The PDK used here is ASAP7 with modified .lib files: the timing, capacitance and power values were changed, while the .lef, .gds and wire RC files are unchanged. All results below are for the modified .lib, and differ from what the original PDK gives.

===== src/rtl/mips_pipe_pkg.sv =====
// Shared definitions for the MIPS pipeline hazard logic: the in-flight writer
// entry, forwarding-select constants and the register-match helper.
package mips_pipe_pkg;

    localparam int DEF_REG_AW  = 5;
    localparam int DEF_NSTAGE  = 3;

    // Forwarding-select codes: 0 reads the register file, NSTAGE reads the
    // retired-write holding register, values in between name a stage output.
    localparam int FWD_RF      = 0;
    localparam int FWD_RETIRED = DEF_NSTAGE;

    // One tracked instruction between EX and WB.
    typedef struct packed {
        logic                  v;   // entry holds a real instruction
        logic [DEF_REG_AW-1:0] rw;  // destination register
        logic                  we;  // writes the register file
        logic                  ld;  // is a load
    } pipe_entry_t;

    // A writer is relevant only if it is live, really writes, the source is
    // actually read, and the register is not r0 (which is hard-wired zero).
    function automatic logic entry_matches(input pipe_entry_t           e,
                                           input logic [DEF_REG_AW-1:0] src,
                                           input logic                  used);
        return e.v && e.we && used && (src != '0) && (e.rw == src);
    endfunction

endpackage


===== src/rtl/sat_counter.sv =====
// Saturating up-counter: counts inc pulses, sticks at all-ones, clr wins.
module sat_counter #(
    parameter int CNT_W = 16
) (
    input  logic             clk,
    input  logic             clr,
    input  logic             inc,
    output logic [CNT_W-1:0] cnt
);

    logic [CNT_W-1:0] cnt_q;

    // Count register; holding at all-ones keeps the value from wrapping.
    always_ff @(posedge clk) begin
        if (clr) begin
            cnt_q <= '0;
        end else if (inc && (cnt_q != '1)) begin
            cnt_q <= cnt_q + CNT_W'(1);
        end
    end

    assign cnt = cnt_q;

endmodule


===== src/rtl/pipe_hazard_scoreboard.sv =====
// Hazard/forwarding controller for the pipelined MIPS core. Tracks every
// in-flight writer from EX to WB, produces registered forwarding selects,
// load-use stalls, taken-branch flushes and stall/flush counters.
module pipe_hazard_scoreboard
    import mips_pipe_pkg::*;
#(
    parameter int REG_AW   = DEF_REG_AW,
    parameter int NSTAGE   = DEF_NSTAGE,
    parameter int LOAD_LAT = 2,
    parameter int BR_STAGE = 1,
    parameter int CNT_W    = 16,
    localparam int FWD_W   = $clog2(NSTAGE + 1)
) (
    input  logic              clk,
    input  logic              rst_n,
    input  logic              id_valid,
    input  logic [REG_AW-1:0] id_rs,
    input  logic [REG_AW-1:0] id_rt,
    input  logic              id_rs_used,
    input  logic              id_rt_used,
    input  logic [REG_AW-1:0] id_rw,
    input  logic              id_regwrite,
    input  logic              id_memtoreg,
    input  logic              br_taken,
    input  logic              ext_stall,
    output logic              stall_if_id,
    output logic              bubble_ex,
    output logic              flush_if_id,
    output logic [FWD_W-1:0]  fwd_a_sel,
    output logic [FWD_W-1:0]  fwd_b_sel,
    output logic [NSTAGE-1:0] stg_valid,
    output logic [CNT_W-1:0]  stall_cnt,
    output logic [CNT_W-1:0]  flush_cnt
);

    pipe_entry_t [NSTAGE-1:0] ent_q, ent_d;
    logic [FWD_W-1:0]         fwd_a_q, fwd_a_d, fwd_b_q, fwd_b_d;
    logic [FWD_W-1:0]         src_a_fwd, src_b_fwd;
    logic                     lu_hit, load_use, issue;

    // Youngest-writer search for both sources, plus load-use detection.
    // NOTE: every always_comb output gets a default first so no path leaves it unassigned (no latch).
    always_comb begin
        src_a_fwd = FWD_W'(FWD_RF);
        src_b_fwd = FWD_W'(FWD_RF);
        lu_hit    = 1'b0;
        // Walk oldest to youngest so the youngest match is the one left standing.
        for (int k = NSTAGE - 1; k >= 0; k--) begin
            if (entry_matches(ent_q[k], id_rs, id_rs_used)) begin
                src_a_fwd = FWD_W'(k + 1);
                if (ent_q[k].ld && (k + 1 < LOAD_LAT)) lu_hit = 1'b1;
            end
            if (entry_matches(ent_q[k], id_rt, id_rt_used)) begin
                src_b_fwd = FWD_W'(k + 1);
                if (ent_q[k].ld && (k + 1 < LOAD_LAT)) lu_hit = 1'b1;
            end
        end
    end

    assign load_use = id_valid && lu_hit;
    assign issue    = id_valid && !br_taken && !load_use;

    // Hazard outputs; freeze beats flush, flush beats load-use.
    always_comb begin
        stall_if_id = 1'b0;
        bubble_ex   = 1'b0;
        flush_if_id = 1'b0;
        if (ext_stall) begin
            stall_if_id = 1'b1;
        end else if (br_taken) begin
            flush_if_id = 1'b1;
            bubble_ex   = 1'b1;
        end else if (load_use) begin
            stall_if_id = 1'b1;
            bubble_ex   = 1'b1;
        end
    end

    // Next tracker contents: shift one stage, insert the ID instruction or a
    // bubble, and kill the wrong-path entries younger than a taken branch.
    always_comb begin
        ent_d = '0;
        if (issue) begin
            ent_d[0].v  = 1'b1;
            ent_d[0].rw = id_rw;
            ent_d[0].we = id_regwrite;
            ent_d[0].ld = id_memtoreg;
        end
        for (int k = 1; k < NSTAGE; k++) begin
            ent_d[k] = ent_q[k-1];
            if (br_taken && (k - 1 < BR_STAGE)) ent_d[k].v = 1'b0;
        end
        fwd_a_d = issue ? src_a_fwd : FWD_W'(FWD_RF);
        fwd_b_d = issue ? src_b_fwd : FWD_W'(FWD_RF);
    end

    // Tracker and select registers; a global freeze holds everything.
    // NOTE: sequential state uses non-blocking assignments so all flops update together at the edge.
    always_ff @(posedge clk) begin
        if (!rst_n) begin
            ent_q   <= '0;
            fwd_a_q <= FWD_W'(FWD_RF);
            fwd_b_q <= FWD_W'(FWD_RF);
        end else if (!ext_stall) begin
            ent_q   <= ent_d;
            fwd_a_q <= fwd_a_d;
            fwd_b_q <= fwd_b_d;
        end
    end

    // Per-stage valid bits for the datapath.
    always_comb begin
        stg_valid = '0;
        for (int k = 0; k < NSTAGE; k++) stg_valid[k] = ent_q[k].v;
    end

    assign fwd_a_sel = fwd_a_q;
    assign fwd_b_sel = fwd_b_q;

    sat_counter #(.CNT_W(CNT_W)) u_stall_cnt (
        .clk (clk),
        .clr (!rst_n),
        .inc (!ext_stall && !br_taken && load_use),
        .cnt (stall_cnt)
    );

    sat_counter #(.CNT_W(CNT_W)) u_flush_cnt (
        .clk (clk),
        .clr (!rst_n),
        .inc (!ext_stall && br_taken),
        .cnt (flush_cnt)
    );

endmodule

===== config.mk =====
export PLATFORM = asap7
export DESIGN_NAME = pipe_hazard_scoreboard
export DESIGN_NICKNAME = d
export VERILOG_FILES = /design/src/rtl/mips_pipe_pkg.sv /design/src/rtl/sat_counter.sv /design/src/rtl/pipe_hazard_scoreboard.sv
export SDC_FILE = /design/constraint.sdc
export NUM_CORES = 1
export LEC_CHECK = 0
export ABC_AREA = 1
export BC_NLDM_LIB_FILES = /design/modified/asap7sc7p5t_AO_RVT_FF_nldm_211120.lib /design/modified/asap7sc7p5t_INVBUF_RVT_FF_nldm_220122.lib /design/modified/asap7sc7p5t_OA_RVT_FF_nldm_211120.lib /design/modified/asap7sc7p5t_SIMPLE_RVT_FF_nldm_211120.lib /design/modified/asap7sc7p5t_SEQ_RVT_FF_nldm_220123.lib
export BUFFER_PORTS_ARGS = -buffer_cell BUFx2_ASAP7_75t_R
export CAP_MARGIN = 0
export CORE_UTILIZATION = 41
export CORNER = BC
export CTS_BUF_LIST = BUFx8_ASAP7_75t_R BUFx16f_ASAP7_75t_R
export DETAILED_ROUTE_END_ITERATION = 6
export GPL_ROUTABILITY_DRIVEN = 0
export PLACE_DENSITY_LB_ADDON = 0.15
export SETUP_SLACK_MARGIN = 15.0
export SYNTH_ARGS = -nofsm -noshare
export SYNTH_HDL_FRONTEND = slang
export SYNTH_SLANG_ARGS = --single-unit
export TNS_END_PERCENT = 50

===== constraint.sdc =====
# times in ps, capacitances in fF
create_clock -name clk -period 176 [get_ports clk]
set_input_delay 0 -clock clk [delete_from_list [all_inputs] [get_ports clk]]
set_output_delay 0 -clock clk [all_outputs]
set_load 2 [all_outputs]

===== asap7_excerpts/config.mk =====
# Excerpt of asap7/config.mk
# A value set with ?= is a default, which the design's own settings replace.
export DONT_USE_CELLS          = *x1p*_ASAP7* *xp*_ASAP7*
export DONT_USE_CELLS          += SDF* ICG*
export PLACE_DENSITY ?= 0.60
export MIN_ROUTING_LAYER       ?= M2
export MIN_CLK_ROUTING_LAYER   ?= M4
export MAX_ROUTING_LAYER       ?= M7

===== asap7_excerpts/tech.lef =====
# Excerpt of asap7/lef/asap7_tech_1x_201209.lef
LAYER M1
  TYPE ROUTING ;
  DIRECTION VERTICAL ;
  PITCH 0.036 ;
  WIDTH 0.018 ;
END M1
LAYER M2
  TYPE ROUTING ;
  DIRECTION HORIZONTAL ;
  WIDTH 0.018 ;
  PITCH 0.045 0.036 ;
END M2
LAYER M3
  TYPE ROUTING ;
  DIRECTION VERTICAL ;
  PITCH 0.036 ;
  WIDTH 0.018 ;
END M3
LAYER M4
  TYPE ROUTING ;
  DIRECTION HORIZONTAL ;
  PITCH 0.048 ;
  WIDTH 0.024 ;
END M4
LAYER M5
  TYPE ROUTING ;
  DIRECTION VERTICAL ;
  PITCH 0.048 ;
  WIDTH 0.024 ;
END M5
LAYER M6
  TYPE ROUTING ;
  DIRECTION HORIZONTAL ;
  PITCH 0.064 ;
  WIDTH 0.032 ;
END M6
LAYER M7
  TYPE ROUTING ;
  DIRECTION VERTICAL ;
  PITCH 0.064 ;
  WIDTH 0.032 ;
  TYPE ROUTING ;
  DIRECTION VERTICAL ;
END M7
# Excerpt of asap7/lef/asap7sc7p5t_28_R_1x_220121a.lef
SITE asap7sc7p5t
  CLASS CORE ;
  SIZE 0.054 BY 0.270 ;
END asap7sc7p5t

===== asap7_excerpts/setRC.tcl =====
# Excerpt of asap7/setRC.tcl
# Resistance in kohm and capacitance in fF, per um of wire. Final timing uses extracted values instead.
set_layer_rc -layer M2 -resistance 4.62311E-02 -capacitance 1.84542E-01
set_layer_rc -layer M3 -resistance 3.63251E-02 -capacitance 1.53955E-01
set_layer_rc -layer M4 -resistance 2.03083E-02 -capacitance 1.89434E-01
set_layer_rc -layer M5 -resistance 1.93005E-02 -capacitance 1.71593E-01
set_layer_rc -layer M6 -resistance 1.18619E-02 -capacitance 1.76146E-01
set_layer_rc -layer M7 -resistance 1.25311E-02 -capacitance 1.47030E-01
set_wire_rc -signal -resistance 3.23151E-02 -capacitance 1.73323E-01
set_wire_rc -clock -resistance 5.13971E-02 -capacitance 1.44549E-01

===== asap7_excerpts/modified/cells.lib =====
/* Modified .lib (not the original ASAP7 values) */
/* Excerpt of the modified library that the flow read. Cells: for some kinds of gate, the type with
   the most total area after synthesis (run 1). Some cells of the worst setup path after synthesis
   (run 1) are included. Delay tables are given for some arcs of that path, cut to the rows and
   columns near its slews and loads. The other tables are samples, cut to their first index points.
   Units and nominal conditions, the same in each file, are given once. Other cells, attributes and
   tables are omitted. */
/* /design/modified/asap7sc7p5t_AO_RVT_FF_nldm_211120.lib (modified) */
library (asap7sc7p5t_AO_RVT_FF_nldm_211120) {
  delay_model : table_lookup;
  capacitive_load_unit (1,ff);
  leakage_power_unit : "1pW";
  time_unit : "1ps";
  voltage_unit : "1V";
  nom_voltage : 0.77;
  lu_table_template (delay_template_7x7_x1) {
    variable_1 : input_net_transition;
    variable_2 : total_output_net_capacitance;
  }
  power_lut_template (power_template_7x7_x1) {
    variable_1 : input_transition_time;
    variable_2 : total_output_net_capacitance;
  }
  cell (AOI21x1_ASAP7_75t_R) {
    area : 0.11664;
    leakage_power () {
      value : 69.4816;
    }
    pin (Y) {
      direction : output;
      function : "(!A1 * !B) + (!A2 * !B)";
      max_capacitance : 23.04;
      timing () {
        related_pin : "A2";
        timing_sense : negative_unate;
        timing_type : combinational;
        cell_rise (delay_template_7x7_x1) {
          index_1 ("10, 20, 40");
          index_2 ("0.36, 0.72");
          values ( \
            "5.66885, 6.40609", \
            "6.8583, 7.72668", \
            "8.57998, 9.62644" \
          );
        }
      }
      internal_power () {
        related_pin : "B";
        when : "(!A1 * !A2)";
        rise_power (power_template_7x7_x1) {
          index_1 ("5, 10");
          index_2 ("0.36, 0.72");
          values ( \
            "0.3248, 0.329582", \
            "0.319334, 0.321987" \
          );
        }
      }
    }
    pin (A1) {
      direction : input;
      capacitance : 0.892649;
    }
    pin (A2) {
      direction : input;
      capacitance : 0.784634;
    }
    pin (B) {
      direction : input;
      capacitance : 0.893966;
    }
  }
}
/* /design/modified/asap7sc7p5t_INVBUF_RVT_FF_nldm_220122.lib (modified) */
library (asap7sc7p5t_INVBUF_RVT_FF_nldm_211120) {
  lu_table_template (delay_template_7x7_x1) {
    variable_1 : input_net_transition;
    variable_2 : total_output_net_capacitance;
  }
  cell (BUFx2_ASAP7_75t_R) {
    area : 0.0729;
    leakage_power () {
      value : 54.7965;
    }
    pin (Y) {
      direction : output;
      function : "A";
      max_capacitance : 92.16;
    }
    pin (A) {
      direction : input;
      capacitance : 0.380848;
    }
  }
  cell (BUFx6f_ASAP7_75t_R) {
    area : 0.1458;
    pin (Y) {
      direction : output;
      function : "A";
      max_capacitance : 184.32;
      timing () {
        related_pin : "A";
        timing_sense : positive_unate;
        timing_type : combinational;
        cell_rise (delay_template_7x7_x1) {
          index_1 ("10, 20, 40, 80");
          index_2 ("5.76, 11.52");
          values ( \
            "13.5786, 16.3159", \
            "15.9801, 18.7292", \
            "19.2899, 22.108", \
            "23.622, 26.5341" \
          );
        }
      }
    }
    pin (A) {
      direction : input;
      capacitance : 0.879886;
    }
  }
  cell (INVx1_ASAP7_75t_R) {
    area : 0.04374;
    leakage_power () {
      value : 36.8563;
    }
    pin (Y) {
      direction : output;
      function : "!A";
      max_capacitance : 46.08;
      timing () {
        related_pin : "A";
        timing_sense : negative_unate;
        timing_type : combinational;
        cell_rise (delay_template_7x7_x1) {
          index_1 ("5, 10");
          index_2 ("0.72, 1.44, 2.88");
          values ( \
            "4.01549, 5.54232, 8.53211", \
            "5.15819, 6.84248, 9.8188" \
          );
        }
      }
    }
    pin (A) {
      direction : input;
      capacitance : 0.55381;
    }
  }
}
/* /design/modified/asap7sc7p5t_OA_RVT_FF_nldm_211120.lib (modified) */
library (asap7sc7p5t_OA_RVT_FF_nldm_211120) {
  lu_table_template (delay_template_7x7_x1) {
    variable_1 : input_net_transition;
    variable_2 : total_output_net_capacitance;
  }
  cell (OA21x2_ASAP7_75t_R) {
    area : 0.10206;
    leakage_power () {
      value : 113.657;
    }
    pin (Y) {
      direction : output;
      function : "(A1 * B) + (A2 * B)";
      max_capacitance : 92.16;
      timing () {
        related_pin : "A1";
        timing_sense : positive_unate;
        timing_type : combinational;
        cell_rise (delay_template_7x7_x1) {
          index_1 ("5, 10");
          index_2 ("1.44, 2.88");
          values ( \
            "19.4095, 22.55", \
            "21.2232, 24.3643" \
          );
        }
      }
    }
    pin (A1) {
      direction : input;
      capacitance : 0.482318;
    }
    pin (A2) {
      direction : input;
      capacitance : 0.505822;
    }
    pin (B) {
      direction : input;
      capacitance : 0.49633;
    }
  }
}
/* /design/modified/asap7sc7p5t_SIMPLE_RVT_FF_nldm_211120.lib (modified) */
library (asap7sc7p5t_SIMPLE_RVT_FF_nldm_250407) {
  lu_table_template (delay_template_7x7) {
    variable_1 : input_net_transition;
    variable_2 : total_output_net_capacitance;
  }
  power_lut_template (power_template_7x7) {
    variable_1 : input_transition_time;
    variable_2 : total_output_net_capacitance;
  }
  cell (AND3x1_ASAP7_75t_R) {
    area : 0.08748;
    cell_leakage_power : 63.1927;
    leakage_power () {
      value : 63.1927;
    }
    pin (Y) {
      direction : output;
      function : "(A * B * C)";
      max_capacitance : 46.08;
      timing () {
        related_pin : "A";
        timing_sense : positive_unate;
        timing_type : combinational;
        cell_rise (delay_template_7x7) {
          index_1 ("5, 10");
          index_2 ("0.72, 1.44");
          values ( \
            "15.2327, 17.7084", \
            "16.4471, 18.909" \
          );
        }
      }
    }
    pin (A) {
      direction : input;
      capacitance : 0.444259;
    }
    pin (B) {
      direction : input;
      capacitance : 0.416464;
    }
    pin (C) {
      direction : input;
      capacitance : 0.438884;
    }
  }
  cell (NAND2x1_ASAP7_75t_R) {
    area : 0.08748;
    cell_leakage_power : 51.8462;
    leakage_power () {
      value : 51.8462;
    }
    pin (Y) {
      direction : output;
      function : "(!A) + (!B)";
      max_capacitance : 46.08;
      internal_power () {
        related_pin : "B";
        rise_power (power_template_7x7) {
          index_1 ("5, 10, 20");
          index_2 ("0.72, 1.44");
          values ( \
            "0.220143, 0.240688", \
            "0.200784, 0.218608", \
            "0.193939, 0.204603" \
          );
        }
      }
    }
    pin (A) {
      direction : input;
      capacitance : 0.917133;
    }
    pin (B) {
      direction : input;
      capacitance : 0.918467;
    }
  }
  cell (NAND3x1_ASAP7_75t_R) {
    area : 0.16038;
    pin (Y) {
      direction : output;
      function : "(!A) + (!B) + (!C)";
      max_capacitance : 46.08;
      timing () {
        related_pin : "C";
        timing_sense : negative_unate;
        timing_type : combinational;
        cell_fall (delay_template_7x7) {
          index_1 ("10, 20");
          index_2 ("0.72, 1.44, 2.88");
          values ( \
            "7.99689, 9.60215, 12.6289", \
            "9.01863, 10.7595, 14.0215" \
          );
        }
      }
    }
    pin (A) {
      direction : input;
      capacitance : 1.20758;
    }
    pin (B) {
      direction : input;
      capacitance : 1.17467;
    }
    pin (C) {
      direction : input;
      capacitance : 1.1334;
    }
  }
  cell (NAND3x2_ASAP7_75t_R) {
    area : 0.2916;
    pin (Y) {
      direction : output;
      function : "(!A) + (!B) + (!C)";
      max_capacitance : 92.16;
      timing () {
        related_pin : "B";
        timing_sense : negative_unate;
        timing_type : combinational;
        cell_rise (delay_template_7x7) {
          index_1 ("20, 40");
          index_2 ("2.88, 5.76");
          values ( \
            "17.2678, 21.5699", \
            "22.8041, 28.17" \
          );
        }
      }
    }
    pin (A) {
      direction : input;
      capacitance : 2.45743;
    }
    pin (B) {
      direction : input;
      capacitance : 2.3978;
    }
    pin (C) {
      direction : input;
      capacitance : 2.22471;
    }
  }
  cell (NOR2x1_ASAP7_75t_R) {
    area : 0.08748;
    cell_leakage_power : 34.8634;
    leakage_power () {
      value : 34.8634;
    }
    pin (Y) {
      direction : output;
      function : "(!A * !B)";
      max_capacitance : 46.08;
      timing () {
        related_pin : "B";
        timing_sense : negative_unate;
        timing_type : combinational;
        cell_fall (delay_template_7x7) {
          index_1 ("10, 20, 40, 80");
          index_2 ("1.44, 2.88, 5.76, 11.52");
          values ( \
            "10.4332, 14.4661, 22.2869, 37.6994", \
            "13.1405, 17.9518, 25.888, 41.356", \
            "16.6944, 23.0085, 32.8372, 48.7373", \
            "21.437, 29.7374, 42.7587, 62.6266" \
          );
        }
      }
    }
    pin (A) {
      direction : input;
      capacitance : 0.773502;
    }
    pin (B) {
      direction : input;
      capacitance : 0.783975;
    }
  }
  cell (XOR2x2_ASAP7_75t_R) {
    area : 0.16038;
    cell_leakage_power : 164.029;
    leakage_power () {
      value : 164.029;
    }
    pin (Y) {
      direction : output;
      function : "(A * !B) + (!A * B)";
      max_capacitance : 92.16;
      timing () {
        related_pin : "A";
        timing_sense : non_unate;
        timing_type : combinational;
        cell_rise (delay_template_7x7) {
          index_1 ("5, 10, 20");
          index_2 ("1.44, 2.88");
          values ( \
            "26.9915, 30.0124", \
            "28.7061, 31.7317", \
            "31.6879, 34.7161" \
          );
        }
      }
    }
    pin (A) {
      direction : input;
      capacitance : 0.975909;
    }
    pin (B) {
      direction : input;
      capacitance : 1.06011;
    }
  }
}
/* /design/modified/asap7sc7p5t_SEQ_RVT_FF_nldm_220123.lib (modified) */
library (asap7sc7p5t_SEQ_RVT_FF_nldm_220123) {
  lu_table_template (delay_template_7x7) {
    variable_1 : input_net_transition;
    variable_2 : total_output_net_capacitance;
  }
  power_lut_template (passive_power_template_7x1) {
    variable_1 : input_transition_time;
  }
  cell (DFFHQNx1_ASAP7_75t_R) {
    area : 0.2916;
    leakage_power () {
      value : 111.517;
    }
    pin (QN) {
      direction : output;
      function : "IQN";
      max_capacitance : 46.08;
      timing () {
        related_pin : "CLK";
        timing_sense : non_unate;
        timing_type : rising_edge;
        cell_rise (delay_template_7x7) {
          index_1 ("5, 10, 20");
          index_2 ("1.44, 2.88, 5.76");
          values ( \
            "41.5365, 47.6368, 57.8474", \
            "43.2536, 49.3609, 59.5944", \
            "46.172, 52.2712, 62.4835" \
          );
        }
      }
    }
    pin (CLK) {
      direction : input;
      capacitance : 0.370627;
      internal_power () {
        when : "(!D * !QN)";
        fall_power (passive_power_template_7x1) {
          index_1 ("5, 10");
          values ( \
            "0.459861, 0.456149" \
          );
        }
      }
    }
    pin (D) {
      direction : input;
      capacitance : 0.441158;
    }
    ff (IQN,IQNN) {
      clocked_on : "CLK";
      next_state : "!D";
    }
  }
}

(results with the modified .lib)
# ---- Word-level counts from Yosys, hierarchy flattened
# Cells that the tools add are included.
dict set report totals {
  regBits 58
  input_bits 24
}
dict set report op_classes {
  add_sub_neg 2
  mux 21
  n_reduce_logical 34
  n_eq_ne 8
}
# op count
set op_table {}
lappend op_table {{16-bit by 1-bit adder with 16-bit output, second input constant} 2}
lappend op_table {{16-bit inequality test, second input constant} 2}
lappend op_table {{5-bit equality test} 6}
lappend op_table {{1-bit logical AND} 29}
lappend op_table {{2-bit two-way mux} 8}
lappend op_table {{1-bit two-way mux} 12}
lappend op_table {{5-bit nonzero test} 2}
lappend op_table {{8-bit two-way mux} 1}
lappend op_table {{1-bit logical NOT} 3}

# ---- Logic depth before layout (Yosys ltp)
# Gate-level depths: netlist (run 1).
dict set report depth {
  word_depth 11
  ltp_mapped 12
}

# ---- Hierarchy
# A second synthesis (run 1) with hierarchy kept.
dict set report hier_totals {
  cells_unflattened 583
  hier_area_um2 67.374
}
# mod seq_area_each_um2 area_per_inst_um2 n_inst cells_per_inst
set by_module_without_submodules {}
lappend by_module_without_submodules {sat_counter 4.666 17.321 2 146}
lappend by_module_without_submodules {pipe_hazard_scoreboard 7.582 32.732 1 291}

# ---- Worst setup path after synthesis (run 1)
# No wires, ideal clock.
dict set report synth_timing {
  path_kind {register to register}
  startpoint {register u_stall_cnt.cnt_q[3], in the netlist u_stall_cnt.cnt[3]}
  endpoint {register u_stall_cnt.cnt_q[0], in the netlist u_stall_cnt.cnt[0]}
  synth_period_minus_slack_ps 187.5
  t_arrival_ps 170.3
  path_stages_with_launch 8
  required_time_ps 158.8
  path_slack_ps -11.5
  cell_sequence {DFFHQNx1 -> NOR2x1 -> NAND3x2 -> NOR3x2 -> NAND3x2 -> BUFx6f -> NAND3x1 -> AOI21x1}
}
dict set report synth_between {
  elab_chain_len 2
}
# element line
set synth_lines {}
lappend synth_lines {{from (decl)} sat_counter.sv:11} ;# logic [CNT_W-1:0] cnt_q;
lappend synth_lines {{from (signal assigned)} sat_counter.sv:18} ;# cnt_q <= cnt_q + CNT_W'(1);
lappend synth_lines {{16-bit inequality test} sat_counter.sv:17} ;# end else if (inc && (cnt_q != '1)) begin
lappend synth_lines {{1-bit logical AND} sat_counter.sv:17}
# No other way between the ends.
# A chain may end at the register's enable or synchronous reset.

# ---- Worst setup path after layout (run 1)
dict set report layout_timing {
  startpoint {register ent_q (netlist bit ent_d[14])}
  endpoint {output stall_if_id}
}
dict set report layout_between {
  elab_chain_len 9
  elab_cells_between_ends 11
  cone_classes {eq/ne (2); mux (6); reduce/logical (3)}
}
# element line
set layout_lines {}
lappend layout_lines {{from (decl)} pipe_hazard_scoreboard.sv:36} ;# pipe_entry_t [NSTAGE-1:0] ent_q, ent_d;
lappend layout_lines {{from (signal assigned)} pipe_hazard_scoreboard.sv:105} ;# ent_q <= ent_d;
lappend layout_lines {{5-bit equality test} mips_pipe_pkg.sv:26} ;# return e.v && e.we && used && (src != '0) && (e.rw == src);
lappend layout_lines {{1-bit logical AND} mips_pipe_pkg.sv:26}
lappend layout_lines {{1-bit two-way mux} pipe_hazard_scoreboard.sv:49} ;# if (entry_matches(ent_q[k], id_rs, id_rs_used)) begin
lappend layout_lines {{1-bit two-way mux} pipe_hazard_scoreboard.sv:55} ;# if (ent_q[k].ld && (k + 1 < LOAD_LAT)) lu_hit = 1'b1;
lappend layout_lines {{1-bit two-way mux *} pipe_hazard_scoreboard.sv:53} ;# if (entry_matches(ent_q[k], id_rt, id_rt_used)) begin
lappend layout_lines {{1-bit logical AND *} pipe_hazard_scoreboard.sv:60} ;# assign load_use = id_valid && lu_hit;
lappend layout_lines {{1-bit two-way mux *} pipe_hazard_scoreboard.sv:73} ;# end else if (load_use) begin
lappend layout_lines {{1-bit two-way mux *} pipe_hazard_scoreboard.sv:70} ;# end else if (br_taken) begin
lappend layout_lines {{1-bit two-way mux *} pipe_hazard_scoreboard.sv:68} ;# if (ext_stall) begin
lappend layout_lines {{to (decl)} pipe_hazard_scoreboard.sv:26} ;# output logic stall_if_id,
# Every way passes the cells marked *; elsewhere a longest branch is shown, timed or not.

# ---- The excerpt's cells in the synthesized netlist (run 1)
# cell count total_area_um2
set synth_cell_usage {}
lappend synth_cell_usage {DFFHQNx1 58 16.913}
lappend synth_cell_usage {AOI21x1 61 7.115}
lappend synth_cell_usage {NAND2x1 51 4.461}
lappend synth_cell_usage {INVx1 100 4.374}
lappend synth_cell_usage {XOR2x2 21 3.368}
lappend synth_cell_usage {NOR2x1 33 2.887}
lappend synth_cell_usage {NAND3x1 15 2.406}
lappend synth_cell_usage {OA21x2 20 2.041}
lappend synth_cell_usage {BUFx2 26 1.895}
lappend synth_cell_usage {AND3x1 21 1.837}
lappend synth_cell_usage {BUFx6f 4 0.583}
lappend synth_cell_usage {NAND3x2 2 0.583}
lappend synth_cell_usage {{types not in the excerpt (18)} 81 11.358}
lappend synth_cell_usage {total 493 59.822}

# ---- Cell delays on the worst setup path before layout (run 1)
# No wires, ideal clock.
dict set report synth_path_start {
  path_kind {register to register}
  launch_clk_at_ps 0.0
}
# cell arc edge_in_out in_slew_ps load_cap_fF cell_delay_ps
set synth_arcs {}
lappend synth_arcs {DFFHQNx1 {CLK to QN} {rise to rise} 0.0 3.29 47.4}
lappend synth_arcs {NOR2x1 {B to Y} {rise to fall} 31.6 3.24 22.0}
lappend synth_arcs {NAND3x2 {B to Y} {fall to rise} 26.8 5.32 23.1}
lappend synth_arcs {NOR3x2 {A to Y} {rise to fall} 28.2 4.93 20.1}
lappend synth_arcs {NAND3x2 {A to Y} {fall to rise} 25.6 7.00 23.1}
lappend synth_arcs {BUFx6f {A to Y} {rise to rise} 33.8 9.57 20.1}
lappend synth_arcs {NAND3x1 {C to Y} {rise to fall} 12.8 0.78 8.4}
lappend synth_arcs {AOI21x1 {A2 to Y} {fall to rise} 12.5 0.44 6.1}
dict set report synth_path_end {
  t_arrival_ps 170.3
  required_time_ps 158.8
  path_slack_ps -11.5
}

(results with the modified .lib)
==> results of run 1 <==
power groups by stage:
stage	logic (W)	clock network, W	registers (W)
after floorplan	0.000117	0	0.000337
after global placement	0.000138	0	0.000337
after detailed placement	0.000138	0	0.000337
after CTS	0.000153	0.000434	0.000329
after global routing	0.000161	0.000452	0.000330
final	0.000153	0.000426	0.000329
synth_stat cells, drive strengths merged:
cell type,instances
XNOR2,8
AO211,1
OA211,4
AO31,2
BUF,40
NOR2,37
XOR2,22
AO21,8
NAND2,52
AOI21,61
AOI211,12
AOI221,1
INV,103
AND2,3
AND3,21
AND4,5
AOI22,13
NOR3,5
DFFHQN,58
NAND3,17
OA21,20
cells by family (layout without fill, tap and decap cells):
kind of cell / count (synthesis) / after routing
buffers and inverters: 143 / 256
AND/OR/NAND/NOR: 140 / 140
AO/OA/AOI/OAI: 122 / 122
flip-flops: 58 / 58
XOR/XNOR: 30 / 30
layout make-up:
type / instances / area, um^2
Clock buffer: 10 / 1.750
Clock inverter: 6 / 0.3062
Fill cell: 802 / 69.85
Inverter: 103 / 4.622
Multi-Input combinational cell: 292 / 35.78
Sequential cell: 58 / 16.91
Tap cell: 88 / 2.566
Timing Repair Buffer: 137 / 11.27
state kept, by name (all words and copies together), names as in the netlist:
signal	count
fwd_b_sel	2
ent_d	13
stg_valid	3
u_stall_cnt.cnt	16
u_flush_cnt.cnt	16
ent_q	6
fwd_a_sel	2
worst paths after layout:
| kind | slack (ps) | to | startpoint |
|---|---|---|---|
| setup / recovery | -9 | stall_if_id | ent_d[14] |
| hold / removal | 5 | u_stall_cnt.cnt[14] | rst_n |
| setup reg to reg | -9 | u_stall_cnt.cnt[3] | ent_d[12] |
| hold reg to reg | 36 | u_flush_cnt.cnt[14] | u_flush_cnt.cnt[14] |
routing by layer:
layer  global-route usage  vias to the layer above  part of all wire
M1                      -                     1759                 -
M2                 0.1680                     2269              0.41
M3                 0.1505                      151              0.49
M4                0.02226                       51             0.061
M5                0.03316                        0             0.041
M6                      0                        0                 0
M7                      0                        -                 0
stage by stage:
stage	instances	cell area [um^2]
detailed placement	645	67.94
CTS	694	73.06
finish	694	73.21
global route	694	73.21
global placement	645	67.94
floorplan	493	60.70
repair_timing:
action,CTS,global route
hold endpoints to repair,12,0
pin swaps,26,32
setup buffers,8,0
hold buffers,24,0
gates cloned,1,0
setup endpoints to repair,32,40
resized for setup,13,6
worst reg2reg max path: stages (launching register included):
cell	delay (ps)
DFFHQNx1	47
BUFx3	17
INVx2	4
AOI21x1	5
NAND2x1	8
NOR2x1	9
NAND2x1	11
BUFx3	15
AOI211x1	18
BUFx6f	23
AOI21x1	10
INVx1	5
AOI21x1	5
==> flow_summary_export.csv, run 1 <==
group,metric,value,unit
die,ioPinCount,66,
pwr,power_density,12420,nW/um^2
finish,final_cell_mix,"INVx1, BUFx2, AOI21x1, DFFHQNx1, NAND2x1",
worst_setup_path,timing.critical_path.buf_inv,3,
yosys,ys_ff_latch,58,
worst_setup_path,max_stage_delay,49,ps
pwr,peakVddDrop,3.532,mV
yosys,synth_comb_area_leader,"compound AO/OA/AOI/OAI gates",
worst_setup_path,worstSetupPathType,"flop to output port",
die,die_area,198.2,um^2
worst_setup_path,crit_fanout,3,
detailed_routing,wire_per_inst,1.676,um
timing,skew,1.481,ps
pwr,p_int,0.0006747,W
die,core,143.1,um^2
finish,nNetsFinal,625,
pwr,p_leak,37.88,nW
grt,grt_overflow,0,
clocking,clkLatencyLatePin,35,ps
grt,grt_max_degree,30,
yosys,ys_warn_count,1,
clocking,cts_root_buffer,"BUFx8",
finish,final_common_cell,"INVx1",
worst_setup_path,critPathCaptureType,"output port",
grt,grt_first_pass_wirelength,1915,um
worst_setup_path,startpoint_type,"flop",
timing,period_share,1.054,
worst_hold_path,hold_class,"primary input to flop",
timing,setup_viol,16,
detailed_routing,drtIter0Drc,49,
detailed_routing,route.detailed.drc,0,
detailed_routing,num_vias,4230,
worst_setup_path,crit_slowest_cell,"DFFHQNx1",
pwr,clockPowerShare,0.469,
detailed_routing,wl_m4,71,um
job,drv_cap,0,
clocking,cts_sinks,58,
worst_setup_path,path_delay_family,"flip-flops",
timing,max_freq,5393,MHz
worst_setup_path,worst_r2r_path_depth,12,
pwr,switching_share,0.2576,
clocking,tritoncts,"done",
yosys,synth_top_cell_by_area,"DFFHQNx1",
timing,tightestPinTransition,58.10,ps
die,die_w,14.08,um
yosys,synth_seq_area_share,0.2827,
finish,area_delta_synth_final,22.37,%
worst_setup_path,cp_data_arrival_time,185,ps
worst_setup_path,worst-path-stages,8,
finish,insertedDiodeCount,0,
grt,grt_usage,0.07660,
detailed_routing,m3_wirelength,571,um
yosys,synth_area,59.82,um^2
pwr,switching_power,0.0002342,W
clocking,htree_levels,3,
worst_hold_path,hold_depth,4,
finish,utilization,0.5117,
timing,hold_viol,0,
detailed_routing,vias_per_cell,6.095,
placed_design,dpl.hpwl,888.4,um
clocking,max-clock-path-buffers,2,
yosys,synth_area_leaders,"DFFHQNx1, AOI21x1, NAND2x1",
yosys,synth_cells,493,
placed_design,post-place-ws,-2.603,ps
pwr,p_seq_frac,0.362,
yosys,synth_xor_area_frac,0.08067,
die,initial_core_util,0.4182,
clocking,clkSlewWorstSetupHoldPaths,9,ps
pwr,combPwrFrac,0.169,
timing,layout_setup_ws,-9.441,ps
yosys,synth_fa_ha_area_frac,0,
status,status,"finished, violations left",
die,rows,44,
yosys,synthSimpleGateAreaFrac,0.2442,
yosys,synth_compound_area_frac,0.2544,
worst_setup_path,crit_top_cell,"INVx1",
timing,whs,5.422,ps
die,die_y,14.08,um
detailed_routing,wl,1163,um
timing,slew_viol_final,0,
pwr,p_total,0.0009089,W
worst_setup_path,path_cells,"XNOR2x2 > AOI211x1 > NAND2x1 > AOI21x1 > INVx1 > OA21x2 > INVx1 > BUFx3",
yosys,mappedNetlistNets,517,
detailed_routing,drtPass1Iterations,2,
timing,rsz0062_at_grt,"yes",
yosys,synthDistinctLibCells,30,
finish,layout-drive-gt1-share,0.3894,
timing,setup_tns,-98.37,ps
status,violations,"setup timing",
placed_design,portBuffers,65,
timing,fin_crit,185.4,ps
detailed_routing,wl_m2,472,um
worst_setup_path,crit_required,176,ps
timing,maxSlewHeadroom,0.8185,
yosys,avgSynthCellArea,0.1213,um^2
yosys,synth_top_area_frac,0.2827,
grt,grt_pass1_vias,4201,
detailed_routing,ant_nets,0,
clocking,cts_made_buffers,9,
Power figures use the tool's default switching activity.
==> inputs of run 2 (changes only) <==
- MAX_ROUTING_LAYER: unset -> M5
(results with the modified .lib)
==> run 2 against run 1 <==
The flow still finishes with violations (setup timing). Critical endpoint is now u_stall_cnt.cnt[12]. First-iteration DRC count rose by 80%. Register-to-register slack got worse by 2 ps. Hold slack got worse by 0.086 ps. Combinational power barely moved. Non-clock buffer count rose by 2. Power fell by 3.0%. Clock power fell by 6.3%.
==> flow_summary_export.csv, run 2 (synthesis gave the netlist of run 1 again) <==
group,metric,value,unit
status,status,"finished, violations left",
status,violations,"setup timing",
die,initial_core_util,0.4182,
timing,fin_crit,186.7,ps
die,ioPinCount,66,
timing,rsz0062_at_grt,"yes",
die,rows,44,
worst_hold_path,hold_start,"rst_n",
placed_design,portBuffers,65,
timing,slew_viol_final,0,
pwr,p_total,0.0008812,W
worst_setup_path,worstSetupPathType,"flop to flop",
job,drv_cap,0,
die,die_y,14.08,um
clocking,cts_made_buffers,9,
detailed_routing,wl_m2,487,um
clocking,clkSlewWorstSetupHoldPaths,9,ps
worst_setup_path,cp_data_arrival_time,211,ps
finish,area_delta_synth_final,21.91,%
detailed_routing,m3_wirelength,574,um
clocking,max-clock-path-buffers,2,
grt,grt_first_pass_wirelength,1888,um
worst_setup_path,r2r-start,"ent_d[12]",
finish,final-seq-area,16.91,um^2
detailed_routing,wire_per_inst,1.696,um
detailed_routing,route.detailed.drc,0,
clocking,tritoncts,"done",
detailed_routing,ant_nets,0,
worst_setup_path,max_stage_delay,47,ps
grt,grt_pass1_vias,4136,
timing,period_share,1.061,
worst_setup_path,crit_fanout,8,
pwr,p_leak,37.70,nW
timing,tightestPinTransition,58.29,ps
finish,final_cell_mix,"INVx1, BUFx2, AOI21x1, DFFHQNx1, NAND2x1",
worst_setup_path,crit_top_cell,"AOI21x1",
worst_setup_path,crit_slowest_cell,"DFFHQNx1",
detailed_routing,drtPass1Iterations,3,
worst_setup_path,startpoint_type,"flop",
timing,max_freq,5355,MHz
clocking,cts_sinks,58,
worst_setup_path,path_cells,"BUFx3 > INVx2 > AOI21x1 > NAND2x1 > NOR2x1 > NAND2x1 > BUFx3 > AOI211x1 > BUFx6f > AOI21x1 > INVx1 > AOI21x1",
detailed_routing,wl_m4,68,um
grt,grt_usage,0.09865,
timing,skew,1.601,ps
pwr,peakVddDrop,3.538,mV
clocking,clkLatencyLatePin,35,ps
grt,grt_max_degree,30,
worst_setup_path,crit_required,201,ps
finish,nNetsFinal,627,
worst_setup_path,critPathCaptureType,"flop",
timing,hold_viol,0,
worst_setup_path,crit_path_start,"ent_d[12]",
die,die_area,198.2,um^2
detailed_routing,num_vias,4254,
detailed_routing,drtIter0Drc,88,
clocking,htree_levels,3,
finish,layout-drive-gt1-share,0.3855,
detailed_routing,vias_per_cell,6.121,
die,core,143.1,um^2
finish,insertedDiodeCount,0,
detailed_routing,maxUsedRoutingLayer,"M5",
worst_hold_path,hold_class,"primary input to flop",
finish,nFillCells,789,
grt,grt_overflow,0,
pwr,power_density,12080,nW/um^2
placed_design,dpl.hpwl,897.1,um
clocking,cts_root_buffer,"BUFx8",
timing,setup_viol,18,
timing,layout_setup_ws,-10.73,ps
die,die_w,14.08,um
timing,setup_tns,-148.4,ps
detailed_routing,wl,1179,um
finish,final_common_cell,"INVx1",
timing,maxSlewHeadroom,0.8178,
finish,multi_input_area,35.55,um^2
==> run 2: layer usage <==
layer	GRT usage	vias up
M7	-	-
M6	-	0
M5	0.03147	0
M4	0.02125	53
M3	0.1488	150
M2	0.1686	2292
M1	-	1759
==> run 2: repair_timing <==
item                       in CTS  in global routing
resized for setup               8                  6
pin swaps                      16                 29
cloned                          2                  0
setup buffers                   7                  2
hold buffers                   24                  0
hold endpoints to repair       12                  0
setup endpoints to repair      33                 41
==> run 2: per-stage QoR <==
stage / hold WS (ps) / cells / area (um^2) / util / setup WS [ps]
floorplan: -1.836 / 493 / 60.70 / - / -11.47
global placement: 9.883 / 645 / 67.94 / 0.4749 / -0.3416
detailed placement: 9.808 / 645 / 67.94 / 0.4749 / -3.065
CTS: 3.938 / 693 / 72.58 / 0.5073 / -16.24
global route: 4.934 / 695 / 72.93 / 0.5098 / -19.17
finish: 5.336 / 695 / 72.93 / 0.5098 / -10.73
==> run 2: critical path, delay by kind of cell, from the launching register on <==
| family | cells | cell delay, ps |
|---|---|---|
| buffers and inverters | 5 | 62 |
| AOI/OAI and AO/OA | 4 | 35 |
| and+or+nand+nor | 3 | 28 |
| DFF | 1 | 47 |
==> run 2: worst paths after layout <==
path	cells past startpoint	slack (ps)	endpoint
max reg2reg	12	-11	u_stall_cnt.cnt[12]
min reg2reg	1	35	u_flush_cnt.cnt[14]
min	4	5	u_stall_cnt.cnt[14]
max	12	-11	u_stall_cnt.cnt[12]
==> run 2: layout make-up <==
cell class                 instances  area share
inverter                         103     0.06337
clock inverter                     6    0.004398
multi-input combinational        292      0.4874
tap                               88     0.03519
timing repair buffer             139      0.1561
sequential                        58      0.2319
clock buffer                       9     0.02159
==> run 2: power by group <==
part	leakage (nW)	total [W]	internal (W)	switching (W)
logic	29.6	0.000153	0.0000822	0.0000705
clock network	1.05	0.000399	0.000245	0.000154
registers	7.05	0.000329	0.000322	0.00000756
==> inputs of run 3 (changes only) <==
- ABC_AREA: 1 -> unset
(results with the modified .lib)
==> run 3 against run 2 <==
The run still ends with setup timing unresolved. Sequential power is essentially flat. Power is 11% higher. Routed wire length fell by 9.3%. Via count is 10% lower. Hold slack worse by 3.3 ps. Die area shrank 15%. Clock-buffer cell count grew 3. Clock power grew 27%. Combinational power is 7% lower. Synthesized area fell by 17%. Largest cell class unchanged.
==> flow_summary_export.csv, run 3 <==
group,metric,value,unit
worst_setup_path,r2r_slack,-49,ps
worst_setup_path,max_stage_delay,48,ps
yosys,avgSynthCellArea,0.1211,um^2
die,ioPinCount,66,
worst_hold_path,hold_depth,4,
yosys,synthDistinctLibCells,31,
timing,fin_crit,226.0,ps
job,drv_cap,0,
clocking,clkLatencyLatePin,35,ps
clocking,tritoncts,"done",
grt,grt_overflow,0,
die,initial_core_util,0.4196,
die,die_y,12.98,um
detailed_routing,wl,1069,um
grt,grt_max_degree,29,
timing,layout_setup_ws,-50.03,ps
yosys,synth_area,49.43,um^2
status,violations,"setup timing",
detailed_routing,wl_m2,460,um
pwr,clockPowerShare,0.518,
worst_setup_path,critPathCaptureType,"output port",
detailed_routing,wire_per_inst,1.724,um
pwr,p_int,0.0007631,W
yosys,synth_top_area_frac,0.3422,
worst_setup_path,path_cells,"XOR2x2 > AND4x1 > AND4x2 > OA211x2 > BUFx3 > OA21x2 > BUFx6f",
yosys,ys_ff_latch,58,
worst_setup_path,r2r-start,"ent_d[12]",
worst_setup_path,worstSetupPathType,"flop to output port",
detailed_routing,vias_per_cell,6.173,
timing,maxSlewHeadroom,0.8021,
yosys,synth.most_common_cell,"BUFx2",
finish,nFillCells,667,
pwr,power_density,14970,nW/um^2
yosys,ys.flop_type,"DFFHQNx1",
finish,final_common_cell,"BUFx3",
worst_setup_path,crit_slowest_cell,"DFFHQNx1",
timing,setup_viol,46,
timing,hold_viol,0,
worst_setup_path,path_delay_family,"flip-flops",
finish,area_delta_synth_final,32.60,%
yosys,mappedNetlistNets,432,
yosys,synth_area_leaders,"DFFHQNx1, BUFx2, XOR2x2",
timing,period_share,1.284,
clocking,clkSlewWorstSetupHoldPaths,9,ps
worst_hold_path,hold_class,"primary input to flop",
placed_design,dpl.hpwl,797,um
detailed_routing,drtIter0Drc,96,
timing,max_freq,4424,MHz
yosys,synth-async-reset-ratio,0,
worst_setup_path,cp_data_arrival_time,226,ps
yosys,synth_top_cell_by_area,"DFFHQNx1",
detailed_routing,num_vias,3827,
grt,grt_first_pass_wirelength,1703,um
clocking,cts_root_buffer,"BUFx8",
pwr,p_seq_frac,0.337,
worst_setup_path,rr_endpoint,"u_stall_cnt.cnt[14]",
worst_setup_path,worst_r2r_path_depth,9,
pwr,peakVddDrop,7.877,mV
timing,rsz0062_at_grt,"yes",
finish,insertedDiodeCount,0,
worst_setup_path,worst-path-stages,7,
pwr,switching_share,0.2222,
finish,layout-drive-gt1-share,0.5463,
detailed_routing,route.detailed.drc,0,
die,core,117.8,um^2
detailed_routing,drtPass1Iterations,3,
placed_design,portBuffers,65,
worst_hold_path,min_to,"stg_valid[1]",
grt,grt_pass1_vias,3654,
clocking,cts_sinks,58,
pwr,switching_power,0.0002180,W
worst_setup_path,startpoint_type,"flop",
grt,grt_usage,0.1040,
timing,tightestPinTransition,63.33,ps
clocking,htree_levels,3,
timing,skew,1.324,ps
timing,slew_viol_final,0,
worst_setup_path,timing.critical_path.buf_inv,2,
detailed_routing,wl_m4,65,um
clocking,cts_made_buffers,9,
placed_design,dp.cells,567,
pwr,combPwrFrac,0.146,
yosys,synth.top_cells.by_count,"BUFx2, INVx1, DFFHQNx1",
yosys,synth_seq_area_share,0.3422,
die,die_w,12.98,um
worst_setup_path,crit_fanout,3,
detailed_routing,ant_nets,0,
finish,layoutNonFillerInstCount,620,
pwr,p_leak,38.91,nW
clocking,max-clock-path-buffers,2,
finish,final_cell_mix,"BUFx3, BUFx2, INVx1, DFFHQNx1, NAND2x1",
status,status,"finished, violations left",
die,rows,40,
detailed_routing,m3_wirelength,503,um
die,die_area,168.5,um^2
yosys,synth_cells,408,
finish,nNetsFinal,559,
yosys,ys_warn_count,1,
placed_design,post-place-ws,-42.87,ps
worst_setup_path,crit_required,176,ps
worst_hold_path,hold_start,"br_taken",
-- run 3: cell count changes after synthesis, moves of 11 or more --
cell,previous run,this run
AOI21x1,61,4
AOI22x1,13,0
BUFx2,26,63
INVx1,100,59
NAND2x1,51,26
NAND3x1,15,0
NOR2x1,33,10
OA211x2,4,23
OA21x2,20,9
OR3x1,0,11
-- run 3: worst max-delay path by stage --
stage / from / end / slack (ps)
after floorplan: u_flush_cnt.cnt[6] / u_flush_cnt.cnt[2] / -66
after global placement: u_flush_cnt.cnt[8] / u_flush_cnt.cnt[10] / -43
after detailed placement: u_flush_cnt.cnt[8] / u_flush_cnt.cnt[10] / -43
after CTS: ent_d[10] / bubble_ex / -52
after global routing: ent_d[12] / bubble_ex / -56
final: ent_d[10] / bubble_ex / -50
-- run 3: final cells by class --
type | instances | area (um^2) | share of cell area
flip-flops and latches | 58 | 16.91 | 0.2581
multi-input cells | 223 | 25.97 | 0.3962
clock inverters | 4 | 0.2624 | 0.004004
clock buffers | 12 | 2.245 | 0.03426
well taps | 80 | 2.333 | 0.03560
repair buffers | 184 | 15.24 | 0.2325
inverters | 59 | 2.581 | 0.03938
-- run 3: tightest hold or removal path, stage by stage --
cell and delay (ps):
BUFx2 13, OR3x1 14, OA21x2 15, NOR2x1 6
-- run 3: logic make-up after synthesis --
logic type,count (synthesis),share of synthesized area
compound gates,76,0.1729
simple gates,112,0.2177
buf+inv,128,0.1569
xor+xnor,34,0.1103
flops,58,0.3422
-- run 3: what timing repair did --
item,CTS,global route
pin swaps,22,9
hold buffers,24,0
hold endpoints to repair,11,0
setup buffers,10,1
cloned,1,1
endpoints found under the setup margin,46,46
resized for setup,9,5
-- run 3: per-layer routing --
layer  global-route usage  up-vias  part of all wire
M1                      -     1582                 -
M2                 0.1883     2043              0.43
M3                 0.1507      157              0.47
M4                0.02106       45             0.061
M5                0.03114        0             0.036
M6                      -        0                 0
M7                      -        -                 0
-- run 3: power by group through the flow --
stage	combinational [W]	clock, W	sequential, W
floorplan	0.0000999	0	0.000336
global placement	0.000129	0	0.000338
detailed placement	0.000129	0	0.000338
CTS	0.000143	0.000513	0.000330
global route	0.000149	0.000532	0.000330
finish	0.000143	0.000508	0.000330
-- run 3: per-stage QoR --
stage                 util  cell area [um^2]  total power, W  hold slack, ps  setup TNS, ps
floorplan                -             50.23       0.0004363           7.853          -2043
global placement    0.5030             59.25       0.0004665           8.887          -1448
detailed placement  0.5030             59.25       0.0004668           8.961          -1511
CTS                 0.5524             65.07       0.0009862          0.8466          -1299
global route        0.5563             65.54        0.001012           2.056          -1652
finish              0.5563             65.54       0.0009812           2.000          -1455
